The PDK used here is IHP SG13G2 with a modified .lib file: the timing, capacitance and power values were changed, while the .lef, .gds and wire RC files are unchanged. All results below are for the modified .lib, and differ from what the original PDK gives.

File: src/rtl/writeback_unit.sv
// Writeback stage: retires ALU results and loads into the register file.
// Define WB_SUBWORD_EN for LH/LHU/LB/LBU extraction; otherwise every load is LW.
module writeback_unit (
  input  logic        clk,
  input  logic        rst,
  input  logic        valid_i,
  output logic        ready_o,
  input  logic        wb_en_i,
  input  logic [4:0]  dest_i,
  input  logic [31:0] result_i,
  input  logic        is_load_i,
  input  logic [2:0]  load_type_i,
  input  logic [1:0]  addr_lo_i,
  input  logic        flush_i,
  input  logic        mem_valid_i,
  input  logic [31:0] mem_data_i,
  output logic        rf_we_o,
  output logic [4:0]  rf_wr_addr_o,
  output logic [31:0] rf_wr_data_o,
  output logic        pending_o,
  output logic [4:0]  pending_dest_o,
  output logic        misalign_o
);

  typedef enum logic [1:0] {
    IDLE,
    WAIT_MEM,
    WRITE
  } state_e;

  state_e      state_q, state_d;
  logic [4:0]  dest_q, dest_d;
  logic        wb_en_q, wb_en_d;
  logic        rf_we_q, rf_we_d;
  logic [4:0]  rf_wr_addr_q, rf_wr_addr_d;
  logic [31:0] rf_wr_data_q, rf_wr_data_d;
  logic        pending_q, pending_d;
  logic [4:0]  pending_dest_q, pending_dest_d;
  logic        misalign_q, misalign_d;

  logic        accept;
  logic        mis_w;
  logic [31:0] load_w;

`ifdef WB_SUBWORD_EN
  logic [2:0]  type_q, type_d;
  logic [1:0]  lo_q, lo_d;
  logic [7:0]  byte_w;
  logic [15:0] half_w;

  always_comb begin
    unique case (load_type_i)
      3'b001, 3'b010: mis_w = addr_lo_i[0];
      3'b011, 3'b100: mis_w = 1'b0;
      default:        mis_w = |addr_lo_i;
    endcase
  end

  always_comb begin
    unique case (lo_q)
      2'd0:    byte_w = mem_data_i[7:0];
      2'd1:    byte_w = mem_data_i[15:8];
      2'd2:    byte_w = mem_data_i[23:16];
      default: byte_w = mem_data_i[31:24];
    endcase
    half_w = lo_q[1] ? mem_data_i[31:16] : mem_data_i[15:0];
    unique case (type_q)
      3'b001:  load_w = {{16{half_w[15]}}, half_w};
      3'b010:  load_w = {16'h0, half_w};
      3'b011:  load_w = {{24{byte_w[7]}}, byte_w};
      3'b100:  load_w = {24'h0, byte_w};
      default: load_w = mem_data_i;
    endcase
  end
`else
  logic unused_load_type;

  assign unused_load_type = ^load_type_i;
  assign mis_w  = |addr_lo_i;
  assign load_w = mem_data_i;
`endif

  assign ready_o = (state_q != WAIT_MEM);
  assign accept  = valid_i && ready_o && !flush_i;

  always_comb begin
    state_d      = state_q;
    dest_d       = dest_q;
    wb_en_d      = wb_en_q;
    rf_we_d      = 1'b0;
    rf_wr_addr_d = rf_wr_addr_q;
    rf_wr_data_d = rf_wr_data_q;
    misalign_d   = 1'b0;
`ifdef WB_SUBWORD_EN
    type_d       = type_q;
    lo_d         = lo_q;
`endif
    unique case (state_q)
      IDLE, WRITE: begin
        state_d = IDLE;
        if (accept) begin
          if (is_load_i) begin
            if (mis_w) begin
              misalign_d = 1'b1;
            end else begin
              state_d = WAIT_MEM;
              dest_d  = dest_i;
              wb_en_d = wb_en_i;
`ifdef WB_SUBWORD_EN
              type_d  = load_type_i;
              lo_d    = addr_lo_i;
`endif
            end
          end else begin
            state_d = WRITE;
            if (wb_en_i && (dest_i != 5'd0)) begin
              rf_we_d      = 1'b1;
              rf_wr_addr_d = dest_i;
              rf_wr_data_d = result_i;
            end
          end
        end
      end
      WAIT_MEM: begin
        // flush wins over a same-cycle memory response
        if (flush_i) begin
          state_d = IDLE;
        end else if (mem_valid_i) begin
          state_d = WRITE;
          if (wb_en_q && (dest_q != 5'd0)) begin
            rf_we_d      = 1'b1;
            rf_wr_addr_d = dest_q;
            rf_wr_data_d = load_w;
          end
        end
      end
      default: state_d = IDLE;
    endcase
    pending_d      = (state_d == WAIT_MEM);
    pending_dest_d = pending_d ? dest_d : 5'd0;
  end

  always_ff @(posedge clk) begin
    if (rst) begin
      state_q        <= IDLE;
      dest_q         <= 5'd0;
      wb_en_q        <= 1'b0;
      rf_we_q        <= 1'b0;
      rf_wr_addr_q   <= 5'd0;
      rf_wr_data_q   <= 32'd0;
      pending_q      <= 1'b0;
      pending_dest_q <= 5'd0;
      misalign_q     <= 1'b0;
`ifdef WB_SUBWORD_EN
      type_q         <= 3'd0;
      lo_q           <= 2'd0;
`endif
    end else begin
      state_q        <= state_d;
      dest_q         <= dest_d;
      wb_en_q        <= wb_en_d;
      rf_we_q        <= rf_we_d;
      rf_wr_addr_q   <= rf_wr_addr_d;
      rf_wr_data_q   <= rf_wr_data_d;
      pending_q      <= pending_d;
      pending_dest_q <= pending_dest_d;
      misalign_q     <= misalign_d;
`ifdef WB_SUBWORD_EN
      type_q         <= type_d;
      lo_q           <= lo_d;
`endif
    end
  end

  assign rf_we_o        = rf_we_q;
  assign rf_wr_addr_o   = rf_wr_addr_q;
  assign rf_wr_data_o   = rf_wr_data_q;
  assign pending_o      = pending_q;
  assign pending_dest_o = pending_dest_q;
  assign misalign_o     = misalign_q;

endmodule

File: config.mk
export PLATFORM = ihp-sg13g2
export DESIGN_NAME = writeback_unit
export DESIGN_NICKNAME = d
export VERILOG_FILES = /design/src/rtl/writeback_unit.sv
export SDC_FILE = /design/constraint.sdc
export NUM_CORES = 1
export LEC_CHECK = 0
export ABC_AREA = 1
export ABC_CLOCK_PERIOD_IN_PS = 800
export BUFFER_PORTS_ARGS = -buffer_cell sg13g2_buf_2
export CORE_ASPECT_RATIO = 0.5
export CORE_MARGIN = 22
export CORE_UTILIZATION = 45
export DETAILED_ROUTE_END_ITERATION = 7
export GPL_TIMING_DRIVEN = 0
export LIB_FILES = /design/modified/sg13g2_stdcell_typ_1p20V_25C.lib
export PLACE_DENSITY_LB_ADDON = 0.1
export RECOVER_POWER = 50
export SKIP_CTS_REPAIR_TIMING = 1
export SYNTH_ARGS = -nofsm -noshare
export SYNTH_HDL_FRONTEND = slang
export SYNTH_SLANG_ARGS = --single-unit
File: constraint.sdc
create_clock -name clk -period 0.8 [get_ports clk]
set_input_delay 0.04 -clock clk [delete_from_list [all_inputs] [get_ports clk]]
set_output_delay 0.04 -clock clk [all_outputs]
set_load 0.005 [all_outputs]
File: ihp-sg13g2_excerpts/config.mk
# From ihp-sg13g2/config.mk (excerpt)
# The design's config.mk overrides what is set with ?=.
export DONT_USE_CELLS += \
sg13g2_lgcp_1 \
sg13g2_sighold \
sg13g2_slgcp_1 \
sg13g2_dfrbp_2
export IO_PLACER_V ?= Metal2
export IO_PLACER_H ?= Metal3
export CORE_MARGIN ?= 17.5
export PLACE_DENSITY ?= 0.65
export MIN_ROUTING_LAYER    ?= Metal2
export MAX_ROUTING_LAYER    ?= Metal5
File: ihp-sg13g2_excerpts/tech.lef
# From ihp-sg13g2/lef/sg13g2_tech.lef (excerpt)
LAYER Metal1
  TYPE ROUTING ;
  DIRECTION HORIZONTAL ;
  PITCH 0.42 ;
  WIDTH 0.16 ;
END Metal1
LAYER Metal2
  TYPE ROUTING ;
  DIRECTION VERTICAL ;
  PITCH 0.48 ;
  WIDTH 0.20 ;
END Metal2
LAYER Metal3
  TYPE ROUTING ;
  DIRECTION HORIZONTAL ;
  PITCH 0.42 ;
  WIDTH 0.20 ;
END Metal3
LAYER Metal4
  TYPE ROUTING ;
  DIRECTION VERTICAL ;
  PITCH 0.48 ;
  WIDTH 0.20 ;
END Metal4
LAYER Metal5
  TYPE ROUTING ;
  DIRECTION HORIZONTAL ;
  PITCH 0.42 ;
  WIDTH 0.20 ;
END Metal5
# From ihp-sg13g2/lef/sg13g2_stdcell.lef (excerpt)
SITE CoreSite
  CLASS CORE ;
  SIZE 0.48 BY 3.78 ;
END CoreSite
File: ihp-sg13g2_excerpts/setRC.tcl
# From ihp-sg13g2/setRC.tcl (excerpt)
# kohm/um and pF/um, for estimates until the routed wires are extracted.
set_layer_rc -layer Metal2 -resistance 2.53519E-03 -capacitance 1.69121E-04
set_layer_rc -layer Metal3 -resistance 1.54329E-03 -capacitance 1.82832E-04
set_layer_rc -layer Metal4 -resistance 6.31424E-04 -capacitance 1.66454E-04
set_layer_rc -layer Metal5 -resistance 6.84051E-04 -capacitance 8.57431E-05
set_wire_rc -signal -resistance 2.07259E-03 -capacitance 1.73072E-04
set_wire_rc -clock -resistance 2.48603E-03 -capacitance 1.44812E-04
File: ihp-sg13g2_excerpts/modified/cells.lib
/* Modified .lib (not the original IHP SG13G2 values) */
/* An excerpt, not the whole library; the values are the modified ones that the flow read. Cells:
   for some kinds of gate, the type with the most total area after synthesis. Some cells of the
   worst setup path after layout are included. Some of that path's arcs have their delay table, with
   only the index points near the path's slews and loads. Further tables are examples, with their
   first few index points only. Everything else is left out. */
/* /design/modified/sg13g2_stdcell_typ_1p20V_25C.lib (modified) */
library (sg13g2_stdcell_typ_1p20V_25C) {
  delay_model : table_lookup;
  capacitive_load_unit (1,pf);
  leakage_power_unit : "1pW";
  time_unit : "1ns";
  voltage_unit : "1V";
  nom_voltage : 1.2;
  power_lut_template (POWER_7x7ds1) {
    variable_1 : input_transition_time;
    variable_2 : total_output_net_capacitance;
  }
  lu_table_template (TIMING_DELAY_7x7ds1) {
    variable_1 : input_net_transition;
    variable_2 : total_output_net_capacitance;
  }
  power_lut_template (passive_POWER_7x1ds1) {
    variable_1 : input_transition_time;
  }
  cell (sg13g2_a21oi_1) {
    area : 9.072;
    cell_leakage_power : 141.951;
    pin (Y) {
      direction : "output";
      function : "!((A1*A2)+B1)";
      timing () {
        related_pin : "A1";
        timing_sense : negative_unate;
        timing_type : combinational;
        cell_rise (TIMING_DELAY_7x7ds1) {
          index_1 ("0.0186, 0.0966, 0.174");
          index_2 ("0.001, 0.0234");
          values ( \
            "0.0342444, 0.130453", \
            "0.0530329, 0.154148", \
            "0.0633177, 0.17407" \
          );
        }
      }
      internal_power () {
        related_pin : "B1";
        rise_power (POWER_7x7ds1) {
          index_1 ("0.0186, 0.0966");
          index_2 ("0.001, 0.0234");
          values ( \
            "0.00149925, 0.00179838", \
            "0.00145951, 0.00163201" \
          );
        }
      }
    }
    pin (A1) {
      direction : "input";
      capacitance : 0.00295364;
    }
    pin (A2) {
      direction : "input";
      capacitance : 0.0029885;
    }
    pin (B1) {
      direction : "input";
      capacitance : 0.00282072;
    }
  }
  cell (sg13g2_buf_1) {
    area : 7.2576;
    cell_leakage_power : 76.1187;
    pin (X) {
      direction : "output";
      function : "A";
    }
    pin (A) {
      direction : "input";
      capacitance : 0.00271607;
    }
  }
  cell (sg13g2_buf_4) {
    area : 14.5152;
    pin (X) {
      direction : "output";
      function : "A";
      timing () {
        related_pin : "A";
        timing_sense : positive_unate;
        timing_type : combinational;
        cell_rise (TIMING_DELAY_7x7ds1) {
          index_1 ("0.0186, 0.0966, 0.174");
          index_2 ("0.001, 0.0936, 0.156");
          values ( \
            "0.0496039, 0.10253, 0.133346", \
            "0.0787934, 0.132548, 0.163203", \
            "0.0994483, 0.154934, 0.185471" \
          );
        }
      }
    }
    pin (A) {
      direction : "input";
      capacitance : 0.00444258;
    }
  }
  cell (sg13g2_dfrbpq_1) {
    area : 48.9888;
    cell_leakage_power : 316.52;
    pin (Q) {
      direction : "output";
      function : "IQ";
    }
    pin (CLK) {
      direction : "input";
      capacitance : 0.00235423;
      internal_power () {
        rise_power (passive_POWER_7x1ds1) {
          index_1 ("0.0186, 0.0966");
          values ( \
            "0.00894791, 0.00863501" \
          );
        }
      }
    }
    pin (D) {
      direction : "input";
      capacitance : 0.00120668;
    }
    pin (RESET_B) {
      direction : "input";
      capacitance : 0.00432366;
    }
    ff (IQ,IQN) {
      clear : "RESET_B'";
      clocked_on : "CLK";
      next_state : "D";
    }
  }
  cell (sg13g2_dfrbpq_2) {
    area : 50.8032;
    pin (Q) {
      direction : "output";
      function : "IQ";
      timing () {
        related_pin : "CLK";
        timing_sense : non_unate;
        timing_type : rising_edge;
        cell_rise (TIMING_DELAY_7x7ds1) {
          index_1 ("0.0186, 0.0966");
          index_2 ("0.001, 0.0468, 0.078");
          values ( \
            "0.172503, 0.246422, 0.291288", \
            "0.211179, 0.285089, 0.32992" \
          );
        }
      }
    }
    pin (CLK) {
      direction : "input";
      capacitance : 0.0023622;
    }
    pin (D) {
      direction : "input";
      capacitance : 0.00120979;
    }
    pin (RESET_B) {
      direction : "input";
      capacitance : 0.00436111;
    }
    ff (IQ,IQN) {
      clear : "RESET_B'";
      clocked_on : "CLK";
      next_state : "D";
    }
  }
  cell (sg13g2_inv_1) {
    area : 5.4432;
    cell_leakage_power : 55.4428;
    pin (Y) {
      direction : "output";
      function : "!(A)";
    }
    pin (A) {
      direction : "input";
      capacitance : 0.00283878;
    }
  }
  cell (sg13g2_inv_2) {
    area : 7.2576;
    pin (Y) {
      direction : "output";
      function : "!(A)";
      timing () {
        related_pin : "A";
        timing_sense : negative_unate;
        timing_type : combinational;
        cell_fall (TIMING_DELAY_7x7ds1) {
          index_1 ("0.0186, 0.0966");
          index_2 ("0.001, 0.0468, 0.078");
          values ( \
            "0.0147074, 0.0609169, 0.0902326", \
            "0.0290854, 0.0996617, 0.131784" \
          );
        }
      }
    }
    pin (A) {
      direction : "input";
      capacitance : 0.00561813;
    }
  }
  cell (sg13g2_nand3_1) {
    area : 9.072;
    cell_leakage_power : 75.8508;
    pin (Y) {
      direction : "output";
      function : "!(A*B*C)";
      timing () {
        related_pin : "B";
        timing_sense : negative_unate;
        timing_type : combinational;
        cell_fall (TIMING_DELAY_7x7ds1) {
          index_1 ("0.0186, 0.0966");
          index_2 ("0.001, 0.0234");
          values ( \
            "0.0389198, 0.137709", \
            "0.0578897, 0.162837" \
          );
        }
      }
    }
    pin (A) {
      direction : "input";
      capacitance : 0.00290857;
    }
    pin (B) {
      direction : "input";
      capacitance : 0.00303958;
    }
    pin (C) {
      direction : "input";
      capacitance : 0.00300896;
    }
  }
  cell (sg13g2_nor2_2) {
    area : 10.8864;
    pin (Y) {
      direction : "output";
      function : "!(A+B)";
      timing () {
        related_pin : "A";
        timing_sense : negative_unate;
        timing_type : combinational;
        cell_rise (TIMING_DELAY_7x7ds1) {
          index_1 ("0.0186, 0.0966, 0.174");
          index_2 ("0.001, 0.0234");
          values ( \
            "0.0232428, 0.0626598", \
            "0.0370096, 0.0807698", \
            "0.0440083, 0.0948307" \
          );
        }
      }
    }
    pin (A) {
      direction : "input";
      capacitance : 0.00597742;
    }
    pin (B) {
      direction : "input";
      capacitance : 0.00577245;
    }
  }
  cell (sg13g2_nor3_1) {
    area : 9.072;
    cell_leakage_power : 72.2639;
    pin (Y) {
      direction : "output";
      function : "!(A+B+C)";
      timing () {
        related_pin : "C";
        timing_sense : negative_unate;
        timing_type : combinational;
        cell_rise (TIMING_DELAY_7x7ds1) {
          index_1 ("0.0186, 0.0966");
          index_2 ("0.001, 0.0234");
          values ( \
            "0.0324323, 0.150983", \
            "0.0471575, 0.168339" \
          );
        }
      }
      internal_power () {
        related_pin : "C";
        rise_power (POWER_7x7ds1) {
          index_1 ("0.0186, 0.0966, 0.174");
          index_2 ("0.001, 0.0234");
          values ( \
            "0.00277085, 0.00307564", \
            "0.00264493, 0.00287553", \
            "0.00275478, 0.00282351" \
          );
        }
      }
    }
    pin (A) {
      direction : "input";
      capacitance : 0.00310131;
    }
    pin (B) {
      direction : "input";
      capacitance : 0.00311293;
    }
    pin (C) {
      direction : "input";
      capacitance : 0.00298572;
    }
  }
  cell (sg13g2_nor3_2) {
    area : 16.3296;
    pin (Y) {
      direction : "output";
      function : "!(A+B+C)";
      timing () {
        related_pin : "A";
        timing_sense : negative_unate;
        timing_type : combinational;
        cell_rise (TIMING_DELAY_7x7ds1) {
          index_1 ("0.0186, 0.0966");
          index_2 ("0.001, 0.0468");
          values ( \
            "0.041194, 0.161963", \
            "0.0559853, 0.178104" \
          );
        }
      }
    }
    pin (A) {
      direction : "input";
      capacitance : 0.00593248;
    }
    pin (B) {
      direction : "input";
      capacitance : 0.00592435;
    }
    pin (C) {
      direction : "input";
      capacitance : 0.00573901;
    }
  }
  cell (sg13g2_tiehi) {
    area : 7.2576;
    cell_leakage_power : 47.6142;
    pin (L_HI) {
      direction : "output";
      function : "1";
    }
  }
}
Results with the modified .lib:
Use of the excerpt's cells after synthesis --
Cells by type:
- dfrbpq_1 | number 52, area of all instances 2547.4 um2
- nor3_1 | number 78, area of all instances 707.6 um2
- a21oi_1 | number 43, area of all instances 390.1 um2
- buf_1 | number 16, area of all instances 116.1 um2
- inv_1 | number 12, area of all instances 65.3 um2
- buf_4 | number 3, area of all instances 43.5 um2
- nand3_1 | number 3, area of all instances 27.2 um2
- nor3_2 | number 1, area of all instances 16.3 um2
- nor2_2 | number 1, area of all instances 10.9 um2
- tiehi | number 1, area of all instances 7.3 um2
- types not in the excerpt (7) | number 111, area of all instances 996.1 um2
- total | number 321, area of all instances 4927.9 um2

Worst setup path after layout, arc by arc --
Extracted parasitics: loads include the wires, and delays are computed at the effective capacitance, not at the whole load.
Launch: kind register to register, launch clock arrival 0.1200 ns
Arcs:
- dfrbpq_2 | timing arc CLK to Q, edge in and out rise to rise, wire delay to the input 0.0000 ns, input transition 0.0204 ns, fanout 3, output load 0.0190 pF, arc delay 0.2024 ns, output arrival 0.3223 ns
- inv_2 | timing arc A to Y, edge in and out rise to fall, wire delay to the input 0.0001 ns, input transition 0.0525 ns, fanout 1, output load 0.0067 pF, arc delay 0.0280 ns, output arrival 0.3505 ns
- nor2_2 | timing arc A to Y, edge in and out fall to rise, wire delay to the input 0.0000 ns, input transition 0.0184 ns, fanout 2, output load 0.0142 pF, arc delay 0.0464 ns, output arrival 0.3970 ns
- buf_8 | timing arc A to X, edge in and out rise to rise, wire delay to the input 0.0001 ns, input transition 0.0445 ns, fanout 6, output load 0.0285 pF, arc delay 0.0553 ns, output arrival 0.4523 ns
- nand3_1 | timing arc B to Y, edge in and out rise to fall, wire delay to the input 0.0004 ns, input transition 0.0196 ns, fanout 2, output load 0.0115 pF, arc delay 0.0854 ns, output arrival 0.5381 ns
- nor3_2 | timing arc A to Y, edge in and out fall to rise, wire delay to the input 0.0001 ns, input transition 0.0829 ns, fanout 2, output load 0.0139 pF, arc delay 0.0877 ns, output arrival 0.6259 ns
- buf_4 | timing arc A to X, edge in and out rise to rise, wire delay to the input 0.0001 ns, input transition 0.0709 ns, fanout 2, output load 0.0286 pF, arc delay 0.0849 ns, output arrival 0.7110 ns
- buf_16 | timing arc A to X, edge in and out rise to rise, wire delay to the input 0.0004 ns, input transition 0.0318 ns, fanout 8, output load 0.0987 pF, arc delay 0.0565 ns, output arrival 0.7679 ns
- buf_16 | timing arc A to X, edge in and out rise to rise, wire delay to the input 0.0024 ns, input transition 0.0265 ns, fanout 3, output load 0.0366 pF, arc delay 0.0466 ns, output arrival 0.8169 ns
- buf_16 | timing arc A to X, edge in and out rise to rise, wire delay to the input 0.0009 ns, input transition 0.0162 ns, fanout 8, output load 0.0625 pF, arc delay 0.0467 ns, output arrival 0.8644 ns
- nor3_1 | timing arc C to Y, edge in and out rise to fall, wire delay to the input 0.0006 ns, input transition 0.0199 ns, fanout 1, output load 0.0064 pF, arc delay 0.0214 ns, output arrival 0.8864 ns
- nor3_1 | timing arc C to Y, edge in and out fall to rise, wire delay to the input 0.0001 ns, input transition 0.0227 ns, fanout 1, output load 0.0051 pF, arc delay 0.0547 ns, output arrival 0.9412 ns
At the end point: data arrival time 0.9412 ns, required time 0.7894 ns, path slack -0.1518 ns

Results with the modified .lib:
==> metrics.md <==
| Metric | Value |
|---|---|
| Post-synthesis cell count | `321` |
| Worst-Skew Late Latency | `0.12 ns` |
| Max cap viols | `0` |
| Initial core utilization | `46.41%` |
| Placed Cells incl. Taps | `520` |
| Vias/cell | `4.802` |
| Initial antenna violation count | `0` |
| Post-Layout Cell Count | `545` |
| Post-synthesis compound-gate area fraction | `7.916%` |
| IO Pins | `127` |
| Sequential cell area | `2549 µm²` |
| Largest family of logic cells by synthesized area | `simple AND/OR/NAND/NOR gates` |
| Crit-path cells | `inv_2, nor2_2, buf_8, nand3_1, nor3_2, buf_4, buf_16, buf_16, buf_16, nor3_1, nor3_1` |
| Largest net degree at the start of global routing | `9` |
| Clock Sinks | `52` |
| Most frequent cells in the layout | `106 x buf_2, 59 x buf_1, 56 x nor2b_1, 52 x tiehi, 51 x dfrbpq_1` |
| Final worst-path cycle share | `119.0%` |
| Simple-gate share of the synthesized area | `33.87%` |
| Worst path max stage delay | `0.20 ns` |
| H-tree depth | `3` |
| Pwr dens | `620.4 nW/µm²` |
| CTS tree | `built` |
| Vias post-DR | `2617` |
| Area Overhead vs Synth | `56.63%` |
| P_leak | `182.5 nW` |
| N_taps | `0` |
| Fin. max-slew vios | `0` |
| ANT cells | `0` |
| HPWL Detailed | `10800 µm` |
| Crit path DAT | `0.94 ns` |
| Global route overflow | `0` |
| Vias in the first global route | `2892` |
| IR drop worst, VDD | `7.353 mV` |
| Crit-path max FO | `8` |
| Syn Area/Cell | `15.35 µm²` |
| Core ar. | `10620 µm²` |
| ANT nets after route | `0` |
| Critical path launch point | `state_q[0]` |
| Multi-input logic area | `2400 µm²` |
| HP Class | `in -> reg` |
| XOR/XNOR Fraction of Synth Area | `0%` |
| FF+latch count, synth | `52` |
| Final #Nets | `624` |
| Clock Skew | `0.002303 ns` |
| Netlist area before placement | `4928 µm²` |
| Yosys cell types | `17` |
| Register area share after synthesis | `51.69%` |
| R2r setup slk | `-0.15 ns` |
| Hold Vio Cnt, Final | `0` |
| RSZ-0062 raised after global routing | `yes` |
| WL/cell | `25.12 µm` |
| Setup violations, final | `38` |
| CP Capture Type | `flop` |
| DRC viols | `0` |
| 1st-iter DRT viols | `102` |
| Max-fanout violation count | `0` |
| Mux share of post-synthesis cell area | `0%` |
| R2r startpoint | `state_q[0]` |
| Dpl cell area | `6595 µm²` |
| CP Data Required Time | `0.79 ns` |
| Crit Reg-Reg Endpoint | `rf_wr_data_o[19]` |
| Failing checks | `negative setup slack` |
| Most common cell after layout, fill and taps aside | `buf_2` |
| CP max stage cell | `dfrbpq_2` |
| Cell family with most CP delay | `buffers and inverters` |
| Total GRT Usage | `7.651%` |
| WP buf/inv | `6` |
| Fin util | `72.69%` |
| Max Fclk | `1051 MHz` |
| Max_slew headroom | `93.38%` |
| Minimum clock period | `0.9518 ns` |
| Design area | `7718 µm²` |
| Worst setup margin | `-0.1518 ns` |
| Crit path depth | `11` |
| CP Capture Point | `rf_wr_data_o[19]` |
| Cell mode on critical path | `buf_16` |
| CTS buffer count | `9` |
| Chip Height | `118.0 µm` |
| Final GP Congestion | `0.5643` |
| CP Launch Type | `flop` |
| Worst-path clk slew | `0.02 ns` |
| Worst reg2reg path depth | `11` |
| Die width | `192.0 µm` |
| DR pass1 iterations | `4` |
| CTS root buf | `buf_8` |
| Status | `finished with violations` |
| Clock buffer depth | `2` |
| Filler cells | `528` |
| Fraction of layout instances using a drive strength above 1 | `36.88%` |
| First-pass GRT wire length | `19530 µm` |
| IO buf count | `123` |
| Overall routed net length | `13690 µm` |
| WS Path Type | `reg -> reg` |
| Site Rows | `19` |
| Die area | `22650 µm²` |
| Actual slew at the worst max-slew pin | `0.1660 ns` |
| Yosys warns | `1` |
-- synth_stat cells, drive strengths merged --
cell type / count / area, µm²
a21oi: 43 / 390.1
buf: 24 / 248.6
dfrbpq: 52 / 2547
inv: 12 / 65.32
nand2: 2 / 14.52
nand3: 3 / 27.22
nand4: 1 / 10.89
nor2: 32 / 235.9
nor2b: 72 / 656.8
nor3: 79 / 723.9
tiehi: 1 / 7.258
-- sequential cells by signal, indices dropped and copies added, names as in the netlist --
name and count:
dest_q 5, misalign_o 1, pending_dest_o 5, rf_we_o 1, rf_wr_addr_o 5, rf_wr_data_o 32, state_q 2, wb_en_q 1
-- layer usage --
layer	up-vias	global-route usage (%)	routed length [µm]
Metal2	1096	18.16	7434
Metal1	1505	-	-
Metal3	16	13.02	6167
Metal5	-	0	0
Metal4	0	0	88
-- power by group --
part	switching [mW]	internal (mW)
Clock	0.609	0.718
Sequential	0.0262	2.93
Combinational	0.239	0.266
-- logic make-up (layout without fill, tap and decap cells) --
logic type / count (synthesis) / count (layout)
other: 1 / 52
AOI/OAI and AO/OA: 43 / 43
and+or+nand+nor: 189 / 189
buffers and inverters: 36 / 209
DFF: 52 / 52
-- per-stage QoR --
stage	power, mW	TNS [ns]	hold WS [ns]	setup slack, ns
2_1_floorplan	3.183	0	0.09183	0.04784
3_3_place_gp	3.379	-3.221	0.1487	-0.09649
3_5_place_dp	3.401	-14.43	0.1464	-0.4465
4_1_cts	4.756	-14.84	0.01234	-0.4574
5_1_grt	4.978	-6.724	0.02281	-0.2109
6_report	4.789	-4.636	0.02879	-0.1518
-- cell type report --
cell class / count / share of cell area [%]
Sequential cell: 52 / 33.03
Tie cell: 52 / 4.890
Timing Repair Buffer: 160 / 22.05
Multi-Input combinational cell: 232 / 31.10
Buffer: 24 / 4.890
Clock buffer: 13 / 3.126
Inverter: 12 / 0.9168
-- worst min-delay path by stage --
stage,from,depth (start not counted),endpoint
4_1_cts,rst,2,state_q[0]
3_3_place_gp,rst,2,state_q[0]
2_1_floorplan,rst,1,state_q[0]
5_1_grt,rst,2,state_q[0]
3_5_place_dp,rst,2,state_q[0]
6_report,rst,2,state_q[0]
No activity file was read; power rests on OpenSTA's default activity.
